`src/rtl/muldiv_sequencer.sv`:
```
`default_nettype none
// ============================================================================
// Module      : muldiv_sequencer
// Description : Iterative RV32M multiply/divide unit (shift-add / restoring
//               shift-subtract) with divide-by-zero and overflow fast paths.
// Revision    : 1.0 - initial release
// ============================================================================
module muldiv_sequencer #(
  parameter int XLEN = 32
) (
  input  logic            i_clk,
  input  logic            i_rst_n,
  input  logic            i_start,
  input  logic [2:0]      i_op,
  input  logic [XLEN-1:0] i_a,
  input  logic [XLEN-1:0] i_b,
  input  logic            i_flush,
  output logic            o_busy,
  output logic            o_valid,
  output logic [XLEN-1:0] o_result
);

  localparam int                c_cnt_w = (XLEN > 1) ? $clog2(XLEN) : 1;
  localparam logic [c_cnt_w-1:0] c_last  = c_cnt_w'(XLEN - 1);
  localparam logic [c_cnt_w-1:0] c_one   = c_cnt_w'(1);

  typedef enum logic [1:0] {
    IDLE = 2'd0,
    PREP = 2'd1,
    CALC = 2'd2,
    FIN  = 2'd3
  } state_t;

  state_t              r_state;
  state_t              w_next;
  logic [2:0]          r_op;
  logic [XLEN-1:0]     r_a;
  logic [XLEN-1:0]     r_b;
  logic [XLEN-1:0]     r_m;
  logic [2*XLEN-1:0]   r_acc;
  logic                r_neg;
  logic [c_cnt_w-1:0]  r_cnt;
  logic [XLEN-1:0]     r_result;

  logic                w_a_signed, w_b_signed, w_sa, w_sb;
  logic [XLEN-1:0]     w_abs_a, w_abs_b;
  logic                w_div_zero, w_ovf, w_fast;
  logic [XLEN:0]       w_mul_sum, w_rem_sh, w_diff;
  logic [2*XLEN-1:0]   w_mul_next, w_div_next, w_mul_fix;
  logic [XLEN-1:0]     w_hi, w_lo, w_final;

  assign w_a_signed = (r_op == 3'b001) || (r_op == 3'b010) || (r_op == 3'b100) || (r_op == 3'b110);
  assign w_b_signed = (r_op == 3'b001) || (r_op == 3'b100) || (r_op == 3'b110);
  assign w_sa       = w_a_signed & r_a[XLEN-1];
  assign w_sb       = w_b_signed & r_b[XLEN-1];
  assign w_abs_a    = w_sa ? ({XLEN{1'b0}} - r_a) : r_a;
  assign w_abs_b    = w_sb ? ({XLEN{1'b0}} - r_b) : r_b;

  assign w_div_zero = r_op[2] && (r_b == '0);
  assign w_ovf      = r_op[2] && !r_op[0] && (r_a == {1'b1, {(XLEN-1){1'b0}}}) && (&r_b);
  assign w_fast     = w_div_zero || w_ovf;

  // Multiply step: carry of the XLEN+1 bit add becomes the new product MSB.
  assign w_mul_sum  = {1'b0, r_acc[2*XLEN-1:XLEN]} + {1'b0, r_m};
  assign w_mul_next = r_acc[0] ? {w_mul_sum, r_acc[XLEN-1:1]} : {1'b0, r_acc[2*XLEN-1:1]};

  // Divide step: the shifted partial remainder needs XLEN+1 bits.
  assign w_rem_sh   = r_acc[2*XLEN-1:XLEN-1];
  assign w_diff     = w_rem_sh - {1'b0, r_m};
  assign w_div_next = w_diff[XLEN] ? {r_acc[2*XLEN-2:0], 1'b0}
                                   : {w_diff[XLEN-1:0], r_acc[XLEN-2:0], 1'b1};

  assign w_mul_fix  = r_neg ? ({(2*XLEN){1'b0}} - r_acc) : r_acc;
  assign w_hi       = r_acc[2*XLEN-1:XLEN];
  assign w_lo       = r_acc[XLEN-1:0];

  always_comb begin
    w_final = '0;
    case (r_op)
      3'b000:                 w_final = w_mul_fix[XLEN-1:0];
      3'b001, 3'b010, 3'b011: w_final = w_mul_fix[2*XLEN-1:XLEN];
      3'b100, 3'b101:         w_final = r_neg ? ({XLEN{1'b0}} - w_lo) : w_lo;
      default:                w_final = r_neg ? ({XLEN{1'b0}} - w_hi) : w_hi;
    endcase
  end

  always_ff @(posedge i_clk or negedge i_rst_n) begin
    if (!i_rst_n) r_state <= IDLE;
    else          r_state <= w_next;
  end

  always_comb begin
    w_next   = r_state;
    o_busy   = (r_state != IDLE);
    o_valid  = 1'b0;
    o_result = r_result;
    case (r_state)
      IDLE: if (i_start) w_next = PREP;
      PREP: begin
        if (i_flush)     w_next = IDLE;
        else if (w_fast) w_next = FIN;
        else             w_next = CALC;
      end
      CALC: begin
        if (i_flush)              w_next = IDLE;
        else if (r_cnt == c_last) w_next = FIN;
      end
      default: begin
        w_next = IDLE;
        if (!i_flush) begin
          o_valid  = 1'b1;
          o_result = w_final;
        end
      end
    endcase
  end

  always_ff @(posedge i_clk or negedge i_rst_n) begin
    if (!i_rst_n) begin
      r_op     <= '0;
      r_a      <= '0;
      r_b      <= '0;
      r_m      <= '0;
      r_acc    <= '0;
      r_neg    <= 1'b0;
      r_cnt    <= '0;
      r_result <= '0;
    end else begin
      case (r_state)
        IDLE: if (i_start) begin
          r_op <= i_op;
          r_a  <= i_a;
          r_b  <= i_b;
        end
        PREP: begin
          r_cnt <= '0;
          // Fast-path results are preloaded so FIN's normal selection applies.
          if (w_div_zero) begin
            r_neg <= 1'b0;
            r_acc <= {r_a, {XLEN{1'b1}}};
          end else if (w_ovf) begin
            r_neg <= 1'b0;
            r_acc <= {{XLEN{1'b0}}, 1'b1, {(XLEN-1){1'b0}}};
          end else if (!r_op[2]) begin
            r_neg <= w_sa ^ w_sb;
            r_m   <= w_abs_a;
            r_acc <= {{XLEN{1'b0}}, w_abs_b};
          end else begin
            r_neg <= r_op[1] ? w_sa : (w_sa ^ w_sb);
            r_m   <= w_abs_b;
            r_acc <= {{XLEN{1'b0}}, w_abs_a};
          end
        end
        CALC: begin
          r_cnt <= r_cnt + c_one;
          r_acc <= r_op[2] ? w_div_next : w_mul_next;
        end
        default: if (!i_flush) r_result <= w_final;
      endcase
    end
  end

endmodule
`default_nettype wire

```
`config.mk`:
```
export PLATFORM = asap7
export DESIGN_NAME = muldiv_sequencer
export DESIGN_NICKNAME = d
export VERILOG_FILES = /design/src/rtl/muldiv_sequencer.sv
export SDC_FILE = /design/constraint.sdc
export NUM_CORES = 1
export LEC_CHECK = 0
export BUFFER_PORTS_ARGS = -buffer_cell BUFx2_ASAP7_75t_R
export CAP_MARGIN = 20
export CORE_UTILIZATION = 35
export CORNER = TC
export DETAILED_ROUTE_END_ITERATION = 8
export GPL_TIMING_DRIVEN = 0
export MAX_ROUTING_LAYER = M5
export PLACE_DENSITY_LB_ADDON = 0.08
export SLEW_MARGIN = 20
export SYNTH_ARGS = -nofsm -noshare
export SYNTH_HDL_FRONTEND = slang
export SYNTH_SLANG_ARGS = --single-unit
```
`constraint.sdc`:
```
# times in ps, capacitances in fF
create_clock -name i_clk -period 530 [get_ports i_clk]
set_input_delay 26.5 -clock i_clk [delete_from_list [all_inputs] [get_ports i_clk]]
set_output_delay 26.5 -clock i_clk [all_outputs]
set_load 0.5 [all_outputs]
```
`asap7_excerpts/config.mk`:
```
# From asap7/config.mk (excerpt)
# The design's config.mk overrides what is set with ?=.
export DONT_USE_CELLS          = *x1p*_ASAP7* *xp*_ASAP7*
export DONT_USE_CELLS          += SDF* ICG*
export MIN_ROUTING_LAYER       ?= M2
export MIN_CLK_ROUTING_LAYER   ?= M4
export MAX_ROUTING_LAYER       ?= M7
```
`asap7_excerpts/tech.lef`:
```
# From asap7/lef/asap7_tech_1x_201209.lef (excerpt)
LAYER M1
  TYPE ROUTING ;
  DIRECTION VERTICAL ;
  PITCH 0.036 ;
  WIDTH 0.018 ;
END M1
LAYER M2
  TYPE ROUTING ;
  DIRECTION HORIZONTAL ;
  WIDTH 0.018 ;
  PITCH 0.045 0.036 ;
END M2
LAYER M3
  TYPE ROUTING ;
  DIRECTION VERTICAL ;
  PITCH 0.036 ;
  WIDTH 0.018 ;
END M3
LAYER M4
  TYPE ROUTING ;
  DIRECTION HORIZONTAL ;
  PITCH 0.048 ;
  WIDTH 0.024 ;
END M4
LAYER M5
  TYPE ROUTING ;
  DIRECTION VERTICAL ;
  PITCH 0.048 ;
  WIDTH 0.024 ;
END M5
LAYER M6
  TYPE ROUTING ;
  DIRECTION HORIZONTAL ;
  PITCH 0.064 ;
  WIDTH 0.032 ;
END M6
LAYER M7
  TYPE ROUTING ;
  DIRECTION VERTICAL ;
  PITCH 0.064 ;
  WIDTH 0.032 ;
  TYPE ROUTING ;
  DIRECTION VERTICAL ;
END M7
# From asap7/lef/asap7sc7p5t_28_R_1x_220121a.lef (excerpt)
SITE asap7sc7p5t
  CLASS CORE ;
  SIZE 0.054 BY 0.270 ;
END asap7sc7p5t
```
`asap7_excerpts/setRC.tcl`:
```
# From asap7/setRC.tcl (excerpt)
# kohm/um and fF/um, for estimates until the routed wires are extracted.
set_layer_rc -layer M2 -resistance 4.62311E-02 -capacitance 1.84542E-01
set_layer_rc -layer M3 -resistance 3.63251E-02 -capacitance 1.53955E-01
set_layer_rc -layer M4 -resistance 2.03083E-02 -capacitance 1.89434E-01
set_layer_rc -layer M5 -resistance 1.93005E-02 -capacitance 1.71593E-01
set_layer_rc -layer M6 -resistance 1.18619E-02 -capacitance 1.76146E-01
set_layer_rc -layer M7 -resistance 1.25311E-02 -capacitance 1.47030E-01
set_wire_rc -signal -resistance 3.23151E-02 -capacitance 1.73323E-01
set_wire_rc -clock -resistance 5.13971E-02 -capacitance 1.44549E-01
```
`asap7_excerpts/cells.lib`:
```
/* An excerpt, not the whole library; the values are those that the flow read. Cells: for some kinds
   of gate, the type with the most total area after synthesis of the first run. Some cells of the
   worst setup path after layout of the first run are included. Delay tables are given for some arcs
   of that path. Where several tables fit an arc's edges, the slowest sets its delay; tables that
   set no delay on this path are left out. All files have the units and conditions of the first.
   Other cells, attributes and tables are omitted. */
/* asap7/lib/NLDM/asap7sc7p5t_AO_RVT_TT_nldm_211120.lib.gz */
library (asap7sc7p5t_AO_RVT_TT_nldm_211120) {
  delay_model : table_lookup;
  capacitive_load_unit (1,ff);
  leakage_power_unit : "1pW";
  time_unit : "1ps";
  voltage_unit : "1V";
  input_threshold_pct_fall : 50;
  input_threshold_pct_rise : 50;
  nom_temperature : 25;
  nom_voltage : 0.7;
  output_threshold_pct_fall : 50;
  output_threshold_pct_rise : 50;
  slew_lower_threshold_pct_fall : 10;
  slew_lower_threshold_pct_rise : 10;
  slew_upper_threshold_pct_fall : 90;
  slew_upper_threshold_pct_rise : 90;
  operating_conditions (PVT_0P7V_25C) {
    process : 1;
    temperature : 25;
    voltage : 0.7;
  }
  cell (AO21x1_ASAP7_75t_R) {
    area : 0.08748;
    leakage_power () {
      value : 121.333;
    }
    pin (Y) {
      direction : output;
      function : "(A1 * A2) + (B)";
    }
    pin (A1) {
      direction : input;
      capacitance : 0.556025;
    }
    pin (A2) {
      direction : input;
      capacitance : 0.57002;
    }
    pin (B) {
      direction : input;
      capacitance : 0.570737;
    }
  }
}
/* asap7/lib/NLDM/asap7sc7p5t_INVBUF_RVT_TT_nldm_220122.lib.gz */
library (asap7sc7p5t_INVBUF_RVT_TT_nldm_211120) {
  cell (BUFx2_ASAP7_75t_R) {
    area : 0.0729;
    leakage_power () {
      value : 136.426;
    }
    pin (Y) {
      direction : output;
      function : "A";
    }
    pin (A) {
      direction : input;
      capacitance : 0.534279;
    }
  }
}
/* asap7/lib/NLDM/asap7sc7p5t_OA_RVT_TT_nldm_211120.lib.gz */
library (asap7sc7p5t_OA_RVT_TT_nldm_211120) {
  lu_table_template (delay_template_7x7_x1) {
    variable_1 : input_net_transition;
    variable_2 : total_output_net_capacitance;
  }
  cell (OA21x2_ASAP7_75t_R) {
    area : 0.10206;
    pin (Y) {
      direction : output;
      function : "(A1 * B) + (A2 * B)";
      timing () {
        related_pin : "B";
        timing_sense : positive_unate;
        timing_type : combinational;
        when : "(A1 * !A2)";
        cell_rise (delay_template_7x7_x1) {
          index_1 ("5, 10, 20, 40, 80, 160, 320");
          index_2 ("1.44, 2.88, 5.76, 11.52, 23.04, 46.08, 92.16");
          values ( \
            "21.7928, 25.4705, 31.8497, 43.6419, 66.6094, 112.272, 203.448", \
            "22.9436, 26.6196, 33.0126, 44.8115, 67.7867, 113.45, 204.626", \
            "25.2324, 28.9025, 35.2839, 47.0827, 70.0692, 115.737, 206.917", \
            "29.2952, 33.0099, 39.4472, 51.2875, 74.2873, 119.955, 211.137", \
            "35.3927, 39.2085, 45.718, 57.6294, 80.7269, 126.425, 217.599", \
            "43.9124, 47.909, 54.5765, 66.5786, 89.7647, 135.739, 226.766", \
            "55.1543, 59.5648, 66.5564, 78.8002, 101.9, 147.681, 239.123" \
          );
        }
      }
    }
    pin (A1) {
      direction : input;
      capacitance : 0.554684;
    }
    pin (A2) {
      direction : input;
      capacitance : 0.584891;
    }
    pin (B) {
      direction : input;
      capacitance : 0.572654;
    }
  }
}
/* asap7/lib/NLDM/asap7sc7p5t_SEQ_RVT_TT_nldm_220123.lib */
library (asap7sc7p5t_SEQ_RVT_TT_nldm_220123) {
  lu_table_template (delay_template_7x7) {
    variable_1 : input_net_transition;
    variable_2 : total_output_net_capacitance;
  }
  cell (DFFASRHQNx1_ASAP7_75t_R) {
    area : 0.37908;
    leakage_power () {
      value : 288.555;
    }
    pin (QN) {
      direction : output;
      function : "IQN";
      timing () {
        related_pin : "CLK";
        timing_sense : non_unate;
        timing_type : rising_edge;
        cell_rise (delay_template_7x7) {
          index_1 ("5, 10, 20, 40, 80, 160, 320");
          index_2 ("0.72, 1.44, 2.88, 5.76, 11.52, 23.04, 46.08");
          values ( \
            "51.286, 56.4726, 65.0016, 79.1087, 103.387, 149.391, 240.437", \
            "53.0107, 58.1956, 66.7304, 80.8384, 105.117, 151.12, 242.151", \
            "56.3661, 61.5683, 70.0939, 84.197, 108.496, 154.343, 245.679", \
            "61.9452, 67.1315, 75.668, 89.7751, 114.05, 160.054, 251.087", \
            "69.8395, 75.034, 83.5705, 97.6775, 121.97, 167.944, 259.157", \
            "80.5917, 85.7686, 94.3048, 108.414, 132.658, 178.637, 269.669", \
            "94.6007, 99.7828, 108.309, 122.414, 146.703, 192.672, 283.54" \
          );
        }
      }
    }
    pin (CLK) {
      direction : input;
      capacitance : 0.462899;
    }
    pin (D) {
      direction : input;
      capacitance : 0.561679;
    }
    pin (RESETN) {
      direction : input;
      capacitance : 0.73979;
    }
    pin (SETN) {
      direction : input;
      capacitance : 1.07945;
    }
    ff (IQN,IQNN) {
      clear : "!SETN";
      clocked_on : "CLK";
      next_state : "!D";
      preset : "!RESETN";
    }
  }
}
/* asap7/lib/NLDM/asap7sc7p5t_SIMPLE_RVT_TT_nldm_211120.lib.gz */
library (asap7sc7p5t_SIMPLE_RVT_TT_nldm_211120) {
  lu_table_template (delay_template_7x7_x1) {
    variable_1 : input_net_transition;
    variable_2 : total_output_net_capacitance;
  }
  cell (AND2x2_ASAP7_75t_R) {
    area : 0.08748;
    leakage_power () {
      value : 149.786;
    }
    pin (Y) {
      direction : output;
      function : "(A * B)";
    }
    pin (A) {
      direction : input;
      capacitance : 0.483326;
    }
    pin (B) {
      direction : input;
      capacitance : 0.526322;
    }
  }
  cell (AND5x2_ASAP7_75t_R) {
    area : 0.2916;
    pin (Y) {
      direction : output;
      function : "(A * B * C * D * E)";
      timing () {
        related_pin : "E";
        timing_sense : positive_unate;
        timing_type : combinational;
        cell_rise (delay_template_7x7_x1) {
          index_1 ("5, 10, 20, 40, 80, 160, 320");
          index_2 ("5.76, 11.52, 23.04, 46.08, 92.16, 184.32, 368.64");
          values ( \
            "49.6507, 62.7399, 86.5214, 132.417, 223.635, 405.928, 770.311", \
            "50.8171, 63.9418, 87.6989, 133.59, 224.82, 407.121, 771.498", \
            "52.7088, 65.8344, 89.598, 135.497, 226.704, 409.009, 773.393", \
            "55.7327, 68.8504, 92.6101, 138.512, 229.746, 412.02, 776.404", \
            "60.1443, 73.3997, 97.2791, 143.204, 234.438, 416.721, 781.101", \
            "66.0025, 79.4502, 103.484, 149.594, 240.946, 423.158, 787.526", \
            "72.7798, 86.6897, 111.044, 157.17, 248.643, 431.323, 795.487" \
          );
        }
      }
    }
    pin (A) {
      direction : input;
      capacitance : 0.997415;
    }
    pin (B) {
      direction : input;
      capacitance : 0.948971;
    }
    pin (C) {
      direction : input;
      capacitance : 0.977818;
    }
    pin (D) {
      direction : input;
      capacitance : 0.947618;
    }
    pin (E) {
      direction : input;
      capacitance : 0.934934;
    }
  }
  cell (XNOR2x2_ASAP7_75t_R) {
    area : 0.16038;
    leakage_power () {
      value : 236.537;
    }
    pin (Y) {
      direction : output;
      function : "(A * B) + (!A * !B)";
    }
    pin (A) {
      direction : input;
      capacitance : 0.972655;
    }
    pin (B) {
      direction : input;
      capacitance : 0.940348;
    }
  }
}
```
=== After elaboration in Yosys (flattened, before gate mapping) ===
Cells that the tools add are included.

* Flip-flop bits (word level): 203
* Output and inout bits: 34
* Word-level logic and storage cells: 86

* Add/subtract/negate cells: 8
* Eq/ne operators: 12
* Mux-type cells: 29
* Bitwise gates (word level): 5
* Reduce and logical (&&, ||, !) cells: 23

{| class="wikitable"
|+ Operators by type and width
! operator !! count
|-
| $mux W64 || 5
|-
| $mux W32 || 9
|-
| $pmux W64 S2 || 1
|-
| $sub A1 B32 Y32 const A || 4
|-
| $pmux W32 S3 || 1
|-
| $sub A1 B64 Y64 const A || 1
|-
| $add A32 B32 Y33 || 1
|-
| $sub A33 B32 Y33 || 1
|-
| $eq A32 B32 Y1 const B || 1
|-
| $logic_not A32 Y1 || 1
|-
| $reduce_and A32 Y1 || 1
|-
| $pmux W5 S2 || 1
|-
| $eq A3 B3 Y1 const B || 3
|-
| $mux W2 || 4
|-
| $mux W1 || 7
|-
| $eq A3 B2 Y1 const B || 2
|-
| $logic_or A1 B1 Y1 || 6
|-
| $pmux W2 S3 || 1
|-
| $reduce_or A3 Y1 || 2
|-
| $add A5 B1 Y5 const B || 1
|-
| $eq A5 B5 Y1 const B || 1
|-
| $logic_and A1 B1 Y1 || 4
|-
| $reduce_and A2 Y1 || 2
|-
| $reduce_bool A2 Y1 || 2
|-
| 13 further kinds || 15
|}

=== Longest topological paths before layout ===
Gate-level depths: netlist of the first run.

* Depth after elaboration: 10
* Gate-level depth with buffers: 15
* Mapped depth without buffers: 13

=== Worst setup path before layout of the first run ===
No wires, ideal clock.

* Path kind: register -> register
* From: reg r_acc[32]
* To: reg r_acc[63]
* Setup time: 19.0 ps
* Arrival time: 506.7 ps
* Required time: 511.0 ps
* Path slack: 4.3 ps
* Stages on the path, launching flop included: 16
* Cell sequence: DFFASRHQNx1 -> BUFx2 -> BUFx2 -> NOR2x1 -> FAx1 -> MAJx2 -> MAJx2 -> OA22x2 -> OA211x2 -> OA31x2 -> OA21x2 -> OR4x1 -> OA211x2 -> OR3x1 -> OAI21x1 -> AO21x1

* Longest elaborated chain between the ends: 4
* Elaborated cells between the ends (all ways): 6

{| class="wikitable"
|+ RTL lines
! element !! line !! source
|-
| start: declaration || 40 || <nowiki>logic [2*XLEN-1:0] r_acc;</nowiki>
|-
| start signal: assignment || 140 || <nowiki>r_acc <= {r_a, {XLEN{1'b1}}};</nowiki>
|-
| start signal: assignment || 143 || <nowiki>r_acc <= {{XLEN{1'b0}}, 1'b1, {(XLEN-1){1'b0}}};</nowiki>
|-
| start signal: assignment || 147 || <nowiki>r_acc <= {{XLEN{1'b0}}, w_abs_b};</nowiki>
|-
| $sub A33 B32 Y33 / $add A32 B32 Y33 (equally long branches) || 69, 64 ||
|-
| $mux W64 (on tied branches) || 70, 65 ||
|-
| $mux W64 * || 156 || <nowiki>r_acc <= r_op[2] ? w_div_next : w_mul_next;</nowiki>
|-
| $pmux W64 S2 * || 129 || <nowiki>case (r_state)</nowiki>
|}

Mark *: on every way between the ends. The rest lies on a longest branch, timed or not.
A chain may end at the register's enable or synchronous reset.

=== Worst setup path after layout of the first run ===
* From: reg r_acc[0]
* To: out o_result[5]

* Longest elaborated chain between the ends: 5
* Elaborated cells between the ends (all ways): 7

{| class="wikitable"
|+ RTL lines
! element !! line !! source
|-
| $sub A1 B64 Y64 / $sub A1 B32 Y32 (equally long branches) || 73, 82 ||
|-
| $mux W64 / $mux W32 (equally long branches) || 73, 82 ||
|-
| $pmux W32 S3 * || 79 || <nowiki>case (r_op)</nowiki>
|-
| $mux W32 * (2 in series) || -- ||
|-
| end: declaration || 20 || <nowiki>output logic [XLEN-1:0] o_result</nowiki>
|}

Marked as above.

=== Use of the excerpt's cells after synthesis of the first run ===
{| class="wikitable"
|+ Cells by type
! cell !! count !! area (µm²)
|-
| DFFASRHQNx1 || 203 || 76.953
|-
| XNOR2x2 || 200 || 32.076
|-
| AO21x1 || 341 || 29.831
|-
| AND2x2 || 204 || 17.846
|-
| BUFx2 || 195 || 14.216
|-
| OA21x2 || 116 || 11.839
|-
| AND5x2 || 1 || 0.292
|-
| types not in the excerpt (38) || 1153 || 121.845
|-
| total || 2413 || 304.897
|}

=== Cell delays on the worst setup path of the routed design of the first run ===
Extracted parasitics: loads include the wires, and delays are computed at the effective capacitance, not at the whole load.

* Path kind: register -> output
* Clock arrival at the launching flip-flop: 89.4 ps

{| class="wikitable"
|+ Arcs
! cell !! pins !! transitions !! wire delay to the input (ps) !! input transition (ps) !! output load (fF) !! cell delay (ps) !! arrival at the output (ps)
|-
| DFFASRHQNx1 || CLK to QN || rise to rise || 0.0 || 19.7 || 3.06 || 70.6 || 160.0
|-
| AND5x2 || E to Y || rise to rise || 0.6 || 41.5 || 1.67 || 46.6 || 207.2
|-
| AND4x1 || D to Y || rise to rise || 0.1 || 17.9 || 2.31 || 40.0 || 247.3
|-
| AND3x4 || C to Y || rise to rise || 0.1 || 29.8 || 3.76 || 34.0 || 281.4
|-
| AND3x4 || A to Y || rise to rise || 0.6 || 17.8 || 2.04 || 27.8 || 309.7
|-
| AND3x4 || C to Y || rise to rise || 0.3 || 12.7 || 5.78 || 33.4 || 343.4
|-
| AO21x2 || A1 to Y || rise to rise || 1.6 || 22.6 || 3.59 || 29.2 || 374.2
|-
| OA21x2 || B to Y || rise to rise || 0.3 || 21.7 || 3.33 || 29.9 || 404.4
|-
| XNOR2x2 || B to Y || rise to fall || 0.6 || 21.5 || 1.01 || 37.4 || 442.5
|-
| AO222x2 || A1 to Y || fall to fall || 0.2 || 10.6 || 1.04 || 42.5 || 485.2
|-
| OA21x2 || A2 to Y || fall to fall || 0.1 || 14.1 || 1.44 || 26.4 || 511.7
|-
| BUFx3 || A to Y || fall to fall || 0.1 || 11.8 || 0.72 || 17.9 || 529.7
|}

* Arrival time: 529.7 ps
* Required time: 503.5 ps
* Path slack: -26.2 ps

==> reports/metrics.cfg, run 1 <==
[global_routing]
grtUsageTotal_pct = 17.6
grt_max_degree = 67
first_global_vias = 23344
grt_overflow = 0
grt_pass1_wl_um = 16000

[timing]
maxSlewViolCount = 0
finalCriticalPeriod_ps = 556
hold_viol = 0
fmax_mhz = 1800
fin_worst_skew_ps = 8.92
setup_viol = 21
timing.final.crit_share_pct = 105
tightest_slew_ps = 205
setup_ws_ps = -26.2
rsz0062_at_grt = true
slew-limit-headroom_pct = 35.9

[logic_synthesis]
syn_area_um2 = 305
synthFlopType = DFFASRHQNx1
synth_cell_types = 45
yosys-top-cells-area = DFFASRHQNx1 (25%), XNOR2x2 (11%), AO21x1 (9.8%)
synth_area_per_cell_um2 = 0.126
ys_ff_latch = 203
ys_warn_count = 1
synth.largest_area_cell = DFFASRHQNx1
async_flop_share_pct = 100
seq_area_frac_synth_pct = 25.2
netlist_instances = 2413
yosysTopAreaCellShare_pct = 25.2

[finish]
layout_common_cells = BUFx2 (460), AO21x1 (340), DFFASRHQNx1 (203), TIEHIx1 (203), XNOR2x2 (200)
layout.nets = 3101
post-route-util_pct = 41.9
layout-drive-gt1-share_pct = 50.0
stdcell_count = 3311
final_common_cell = BUFx2
antennaDiodeCount = 0
area_growth_pct = 19.2

[critical_path]
crit_arrival_ps = 530
r2r_slack_ps = -3
crit_path_start_kind = register
worst_setup_path_end_kind = primary output
path_max_fanout = 5
path_class = register to primary output
worstPathRequired_ps = 503

[routing]
ant_nets = 0
firstDrtPassIters = 4
wl_m2_um = 4680
drt-total-wl_um = 11600
m3WireLength_um = 5780
via_per_inst = 8.25
first_iter_violations = 623
post-route-drc-count = 0
wl_m4_um = 858
wl_per_cell_um = 3.50
vias = 27318

[status]
violations = setup timing
status = finished, violations left

[place]
dp_hpwl_um = 9060
routabilityCongestion = 0.733
dp_cells = 2995
port_buffers = 104

[clocking]
cts_buffers = 16
clkSinkCount = 203
cts_tree = done
cts_max_level = 1
cts-root-buf = BUFx8
clk_latency_ps = 90
clockBufferDepth = 3
path_clk_slew_ps = 20

[power]
p_sw_share_pct = 45.6
p_comb_share_pct = 77.3
ir_worst_vdd_mv = 3.48
p_clk_share_pct = 6.7
p_leak_nw = 290
p_seq_share_pct = 16.0
p_int_mw = 3.47
p_sw_mw = 2.91
power_density_nw_per_um2 = 17500

[floorplanning]
die_y_um = 31.5
std_cell_rows = 109
die_x_um = 31.5
initial_utilization_pct = 35.1
die_area_um2 = 993
core-area_um2 = 868
ios = 105

[hold_path]
hold_class = input port to async pin

[flow_run]
cap_violations = 0

flip-flops by register name, summed over array words and instances, names as in the netlist:
signal	flops
r_acc	64
r_result	32
r_neg	1
r_op	3
r_b	32
r_m	32
r_a	32
r_cnt	5
r_state	2
cells by family after synthesis:
family,share of synthesized area (%)
AOI/OAI and AO/OA,28.4
xor gates and xnor gates,14.9
adders and majority gates,2.29
buffers and inverters,6.18
DFF,25.2
other,0.0143
and+or+nand+nor,22.9
final cells by class:
class	instances	area [um^2]
fill	4653	504
multi-input combinational	1919	211
sequential	203	77.0
timing repair buffer	396	31.9
buffer	200	16.0
tie	203	8.88
tap	273	7.96
clock buffer	20	5.60
inverter	89	4.04
clock inverter	8	0.977
stage by stage:
stage / setup WS [ps] / total power [mW] / TNS [ps] / hold slack (ps) / area (um^2)
floorplan: 4.33 / 4.76 / 0 / 5.34 / 314
finish: -26.2 / 6.37 / -338 / 7.29 / 363
CTS: -27.5 / 6.26 / -332 / 0.195 / 360
global route: -38.4 / 6.54 / -634 / 2.50 / 363
global placement: -60.9 / 5.59 / -2011 / 51.1 / 329
detailed placement: -61.5 / 5.60 / -2085 / 32.7 / 331
cells in the mapped netlist, drive strengths merged (50+ instances only):
master       n
AO21       341
AND2       204
DFFASRHQN  203
BUF        201
XNOR2      200
NOR2       128
NAND2      117
OA21       116
OA211      106
AND3        92
INV         89
XOR2        84
OR3         76
OR2         75
AOI21       67
OAI21       56
MAJ         50
layer usage:
| metal | track usage, % | vias up | part of all wire [%] |
|---|---|---|---|
| M1 | - | 9480 | - |
| M2 | 32.6 | 16003 | 40 |
| M3 | 28.7 | 1654 | 50 |
| M4 | 1.88 | 181 | 7.4 |
| M5 | 2.13 | 0 | 2.4 |
| M6 | - | 0 | 0 |
| M7 | - | - | 0 |
critical path, cell delays in order, from the launching register on:
cell	delay [ps]
DFFASRHQNx1	71
AND5x2	47
AND4x1	40
AND3x4	34
AND3x4	28
AND3x4	33
AO21x2	29
OA21x2	30
XNOR2x2	37
AO222x2	43
OA21x2	26
BUFx3	18
power by group through the flow:
stage	Combinational, mW	Clock (mW)	Sequential (mW)
final	4.93	0.429	1.02
after global routing	5.06	0.448	1.03
after CTS	4.82	0.432	1.01
after detailed placement	4.56	0	1.04
after global placement	4.55	0	1.04
after floorplan	3.80	0	0.965
final timing paths:
path | cells after the start | to | from
min | 5 | r_a[20] | i_rst_n
max reg2reg | 16 | r_acc[63] | r_acc[32]
min reg2reg | 1 | r_result[12] | r_result[12]
min in group i_clk | 5 | r_b[27] | i_b[27]
max in group asynchronous | 7 | r_acc[14] | i_rst_n
max | 11 | o_result[5] | r_acc[0]
what timing repair did:
item                       CTS  global route
hold endpoints to repair   171             0
gates resized for setup     88            38
setup endpoints to repair   93            72
pin swaps                   38            35
gates cloned                 0             2
setup buffers               54            23
hold buffers               212             0
Note: power is estimated with default switching activity, not from simulation.
==> inputs of run 2 (changes only) <==
==> constraint.sdc (replaced) <==
# times in ps, capacitances in fF
create_clock -name i_clk -period 530 [get_ports i_clk]
set_input_delay 106 -clock i_clk [delete_from_list [all_inputs] [get_ports i_clk]]
set_output_delay 106 -clock i_clk [all_outputs]
set_load 0.5 [all_outputs]
==> reports/metrics.cfg, run 2 (same netlist as run 1, synthesis figures left out) <==
[status]
status = finished, violations left
violations = setup timing

[finish]
antennaDiodeCount = 0  ; unchanged
top_register = r_acc
post-route-util_pct = 40.2  ; -1.6 points
layout-drive-gt1-share_pct = 46.3  ; -3.6 points
layout_common_cells = AO21x1 (339), BUFx2 (249), DFFASRHQNx1 (203), TIEHIx1 (203)
largest_reg_flops = 64  ; unchanged
final_common_cell = AO21x1
area_growth_pct = 14.5
stdcell_count = 3106  ; -6.2%
layout.nets = 2896  ; -6.6%

[global_routing]
grt_overflow = 0  ; unchanged
grt_max_degree = 76  ; +13%
grt_pass1_wl_um = 15800  ; -1.5%
grtUsageTotal_pct = 17.4  ; -0.18 points
first_global_vias = 22453  ; -3.8%

[floorplanning]
initial_utilization_pct = 35.1  ; unchanged
die_area_um2 = 993  ; unchanged
core-area_um2 = 868  ; unchanged
die_y_um = 31.5  ; unchanged
die_x_um = 31.5  ; unchanged
std_cell_rows = 109  ; unchanged
ios = 105  ; unchanged

[timing]
maxSlewViolCount = 0  ; unchanged
rsz0062_at_grt = true
fin_worst_skew_ps = 9.59  ; +0.675 ps
setup_viol = 39  ; +86%
holdWs_ps = 34.7  ; +27.4 ps
setup_ws_ps = -99.8  ; -73.6 ps
finalCriticalPeriod_ps = 630  ; +73.6 ps
timing.final.crit_share_pct = 119  ; +14 points
hold_viol = 0  ; unchanged
fmax_mhz = 1590  ; -12%
finalSetupTns_ps = -2775  ; -2438 ps
tightest_slew_ps = 202  ; -3.31 ps
slew-limit-headroom_pct = 36.9  ; +1.0 points

[power]
power_density_nw_per_um2 = 18000  ; +2.8%
p_comb_share_pct = 76.9  ; -0.4 points
p_sw_share_pct = 45.7  ; +0.087 points
p_leak_nw = 277  ; -4.3%
finalPower_mw = 6.29  ; -1.3%
p_seq_share_pct = 16.2  ; +0.2 points
ir_worst_vdd_mv = 4.12  ; +19%
p_sw_mw = 2.88  ; -1.1%
p_clk_share_pct = 6.9  ; +0.2 points
p_int_mw = 3.42  ; -1.4%

[routing]
wl_per_cell_um = 3.70  ; +5.5%
firstDrtPassIters = 4  ; unchanged
vias = 26213  ; -4.0%
m3WireLength_um = 5500  ; -4.8%
ant_nets = 0  ; unchanged
drt-total-wl_um = 11500  ; -1.0%
topRoutingLayerUsed = M5
first_iter_violations = 624  ; +0.16%
wl_m4_um = 1000  ; +17%
wl_m2_um = 4550  ; -2.8%
via_per_inst = 8.44  ; +2.3%
post-route-drc-count = 0  ; unchanged

[place]
dp_hpwl_um = 9030  ; -0.34%
port_buffers = 104  ; unchanged
dp_cells = 2995  ; unchanged
routabilityCongestion = 0.704  ; -4.0%

[hold_path]
hold_class = input port to register

[critical_path]
crit_slowest_cell = DFFASRHQNx1
path_max_fanout = 4  ; -1
r2r_slack_ps = -23  ; -20 ps
path_cells = AND5x2, AND4x1, AND3x4, AND4x2, AOI21x1, BUFx3, INVx2, AND2x2, XNOR2x2, AO222x2, OA21x2, BUFx3
worst_setup_path_end_kind = primary output
crit_path_start_kind = register
crit_arrival_ps = 524  ; -6 ps
max_stage_delay_ps = 71  ; about the same
cpMostUsedCell = BUFx3
worstPathRequired_ps = 424  ; -79 ps
path_class = register to primary output

[clocking]
clkSinkCount = 203  ; unchanged
clockBufferDepth = 3  ; unchanged
clk_latency_ps = 91  ; about the same
holdBufCountCts = 0  ; -100%
cts_buffers = 16  ; unchanged
path_clk_slew_ps = 18  ; about the same
cts-root-buf = BUFx8
cts_max_level = 1  ; unchanged
cts_tree = done

[flow_run]
cap_violations = 0  ; unchanged

[run 2: cell count changes in the layout (fill, tap and decap cells not counted), moves of 2 or more]
cell	previous run	this run
INVx1	81	83
INVx4	6	1
BUFx4f	4	8
BUFx6f	17	21
INVx2	7	5
BUFx2	460	249
BUFx3	110	108
[run 2: path summary, 6_finish.rpt]
| check | depth (start not counted) | endpoint | from |
|---|---|---|---|
| setup / recovery | 12 | o_result[6] | r_acc[2] |
| hold / removal | 2 | r_a[23] | i_a[23] |
| setup reg to reg | 18 | r_acc[63] | r_acc[32] |
| hold reg to reg | 1 | r_result[10] | r_result[10] |
| max in group asynchronous | 3 | r_b[0] | i_rst_n |
| min in group asynchronous | 2 | r_acc[56] | i_rst_n |
[run 2: area by class of cell]
type | count | area [um^2]
timing repair buffer | 191 | 17.3
fill | 4558 | 519
buffer | 200 | 16.3
multi-input combinational | 1919 | 211
tie | 203 | 8.88
tap | 273 | 7.96
sequential | 203 | 77.0
inverter | 89 | 4.01
clock buffer | 22 | 5.88
clock inverter | 6 | 0.627
[run 2: metrics by stage]
stage	area, um^2	setup slack [ps]
floorplan	314	-5.06
global placement	330	-74.2
detailed placement	331	-73.4
CTS	345	-103
global route	349	-109
finish	349	-99.8
[run 2: critical path, delay by kind of cell (launching register included)]
| family | cells | cell delay (ps) |
|---|---|---|
| buf+inv | 3 | 58 |
| compound gates | 3 | 91 |
| flops | 1 | 71 |
| xor+xnor | 1 | 34 |
| simple gates | 5 | 177 |
[run 2: power groups by stage]
stage / logic (mW) / registers (mW) / clock network, mW
6_report: 4.84 / 1.02 / 0.432
5_1_grt: 4.99 / 1.03 / 0.452
4_1_cts: 4.73 / 1.02 / 0.436
3_5_place_dp: 4.56 / 1.04 / 0
3_3_place_gp: 4.55 / 1.04 / 0
2_1_floorplan: 3.80 / 0.966 / 0
[run 2: repair_timing]
| action | in CTS | in global routing |
|---|---|---|
| pin swaps | 48 | 23 |
| gates resized for setup | 92 | 36 |
| setup buffers | 54 | 29 |
| cloned | 1 | 2 |
| endpoints found under the setup margin | 86 | 75 |
[run 2: layer usage]
metal  vias up  GRT usage (%)
M4         196           3.19
M3        1671           27.2
M7           -              -
M6           0              -
M1        9070              -
M5           0           3.25
M2       15276           31.5
==> inputs of run 3 (changes only) <==
Settings changed: SETUP_SLACK_MARGIN set to 40.0.
Clock period 530 ps to 579 ps, I/O delays scaled along.
==> reports/metrics.cfg, run 3 (same netlist as run 1, synthesis figures left out) <==
[status]
status = finished, violations left
violations = setup timing

[timing]
finalCriticalPeriod_ps = 638
hold_viol = 0  ; unchanged
setup_viol = 32  ; -18%
timing.final.crit_share_pct = 110
slew-limit-headroom_pct = 40.6  ; +3.7 points
fmax_mhz = 1570
tightest_slew_ps = 190  ; -11.8 ps
fin_worst_skew_ps = 9.10  ; -0.495 ps
setup_ws_ps = -59.1  ; +40.7 ps
maxSlewViolCount = 0  ; unchanged
rsz0062_at_grt = true

[critical_path]
path_max_fanout = 4  ; unchanged
cpMostUsedCell = BUFx3
path_cells = AND5x2, AND4x1, AND3x4, AND4x2, AOI21x1, BUFx3, INVx2, AND2x2, XNOR2x2, AO222x2, OA21x2, BUFx3
worstPathRequired_ps = 463  ; +39 ps
worst-r2r-cell-count = 17  ; -1
crit_slowest_cell = DFFASRHQNx1
crit_path_start_kind = register
crit_arrival_ps = 522  ; about the same
r2r_slack_ps = 45  ; +68 ps
worst_setup_path_end_kind = primary output
r2r_start = r_acc[32]
max_stage_delay_ps = 71  ; about the same
r2r_end = r_acc[63]
path_class = register to primary output

[power]
power_density_nw_per_um2 = 16400  ; -8.8%
ir_worst_vdd_mv = 3.36  ; -19%
p_leak_nw = 280  ; +0.83%
finalPower_mw = 5.76  ; -8.5%

[finish]
fin_area_um2 = 350  ; +0.34%
largest_reg_flops = 64  ; unchanged
area_growth_pct = 14.9
final_common_cell = AO21x1
layout.nets = 2908  ; +0.41%
layout_common_cells = AO21x1 (340), BUFx2 (240), DFFASRHQNx1 (203), TIEHIx1 (203), XNOR2x2 (200)
top_register = r_acc
antennaDiodeCount = 0  ; unchanged
layout-drive-gt1-share_pct = 46.5  ; +0.12 points

[routing]
drt-total-wl_um = 11400  ; -0.31%
firstDrtPassIters = 4  ; unchanged
ant_nets = 0  ; unchanged
first_iter_violations = 551  ; -12%
vias = 26460  ; +0.94%
via_per_inst = 8.49  ; +0.55%
m3WireLength_um = 5650  ; +2.6%
wl_per_cell_um = 3.67  ; -0.70%
post-route-drc-count = 0  ; unchanged
wl_m4_um = 904  ; -9.7%
wl_m2_um = 4600  ; +1.2%

[clocking]
clk_latency_ps = 89  ; -2 ps
cts_max_level = 1  ; unchanged
clkSinkCount = 203  ; unchanged
path_clk_slew_ps = 17  ; -2 ps
cts_tree = done
cts-root-buf = BUFx8
clockBufferDepth = 3  ; unchanged
cts_buffers = 16  ; unchanged

[floorplanning]
ios = 105  ; unchanged
die_x_um = 31.5  ; unchanged
std_cell_rows = 109  ; unchanged
die_area_um2 = 993  ; unchanged
core-area_um2 = 868  ; unchanged
initial_utilization_pct = 35.1  ; unchanged
die_y_um = 31.5  ; unchanged

[place]
dp_hpwl_um = 9000  ; -0.29%
routabilityCongestion = 0.728  ; +3.3%
place_area_um2 = 331  ; about the same
port_buffers = 104  ; unchanged

[hold_path]
hold_class = input port to async pin

[global_routing]
grt_max_degree = 64  ; -16%
grt_overflow = 0  ; unchanged
grt_pass1_wl_um = 15600  ; -0.64%
first_global_vias = 22263  ; -0.85%
grtUsageTotal_pct = 17.3  ; -0.12 points

[flow_run]
cap_violations = 0  ; unchanged

run 3: cell count changes in the layout (fill, tap and decap cells not counted), sizes merged:
cell,previous run,this run
BUF,413,424
CKINVDC,0,1
run 3: cell type report:
| cell class | instances | area, um^2 |
|---|---|---|
| tap | 273 | 7.96 |
| timing repair buffer | 202 | 18.4 |
| inverter | 89 | 4.01 |
| clock buffer | 21 | 5.64 |
| tie | 203 | 8.88 |
| sequential | 203 | 77.0 |
| buffer | 201 | 16.4 |
| clock inverter | 7 | 0.889 |
| fill | 4539 | 517 |
| multi-input combinational | 1919 | 211 |
run 3: critical path: cells and delay by family (launching register included):
kind | cells | cell delay, ps
AO/OA/AOI/OAI | 3 | 92
XOR/XNOR | 1 | 34
buffers and inverters | 3 | 59
flip-flops | 1 | 71
AND/OR/NAND/NOR | 5 | 174
run 3: through the flow:
step | setup slack (ps) | std cells | TNS, ps | hold WS, ps | util, %
after floorplan | 43.6 | 2615 | 0 | 53.0 | -
after global placement | -28.3 | 2992 | -245 | 55.0 | 38.0
after detailed placement | -31.9 | 2995 | -307 | 55.2 | 38.2
after CTS | -68.6 | 3086 | -1512 | 22.3 | 39.9
after global routing | -70.8 | 3118 | -1700 | 21.1 | 40.4
final | -59.1 | 3118 | -1312 | 25.9 | 40.4
run 3: layer usage:
metal | GRT usage [%] | vias to the layer above | part of all wire [%]
M1 | - | 9094 | -
M2 | 32.1 | 15531 | 40
M3 | 27.9 | 1689 | 49
M4 | 2.14 | 146 | 7.9
M5 | 2.13 | 0 | 2.5
M6 | - | 0 | 0
M7 | - | - | 0
run 3: worst max path at each step:
| stage | start | endpoint | cells past startpoint |
|---|---|---|---|
| 6_report | r_acc[2] | o_result[6] | 12 |
| 5_1_grt | r_acc[2] | o_result[5] | 11 |
| 4_1_cts | r_acc[2] | o_result[5] | 11 |
| 2_1_floorplan | r_acc[2] | o_result[20] | 11 |
| 3_5_place_dp | r_acc[2] | o_result[12] | 12 |
| 3_3_place_gp | r_acc[2] | o_result[20] | 12 |
run 3: what timing repair did:
item                                    CTS  global route
gates cloned                              1             1
endpoints found under the setup margin   84            74
pin swaps                                50            25
resized for setup                        97            40
setup buffers                            62            31
hold buffers                              0             0
run 3: power breakdown:
part	total, mW	internal (mW)	switching [mW]
Sequential	0.932	0.694	0.238
Combinational	4.44	2.22	2.22
Clock	0.387	0.210	0.177
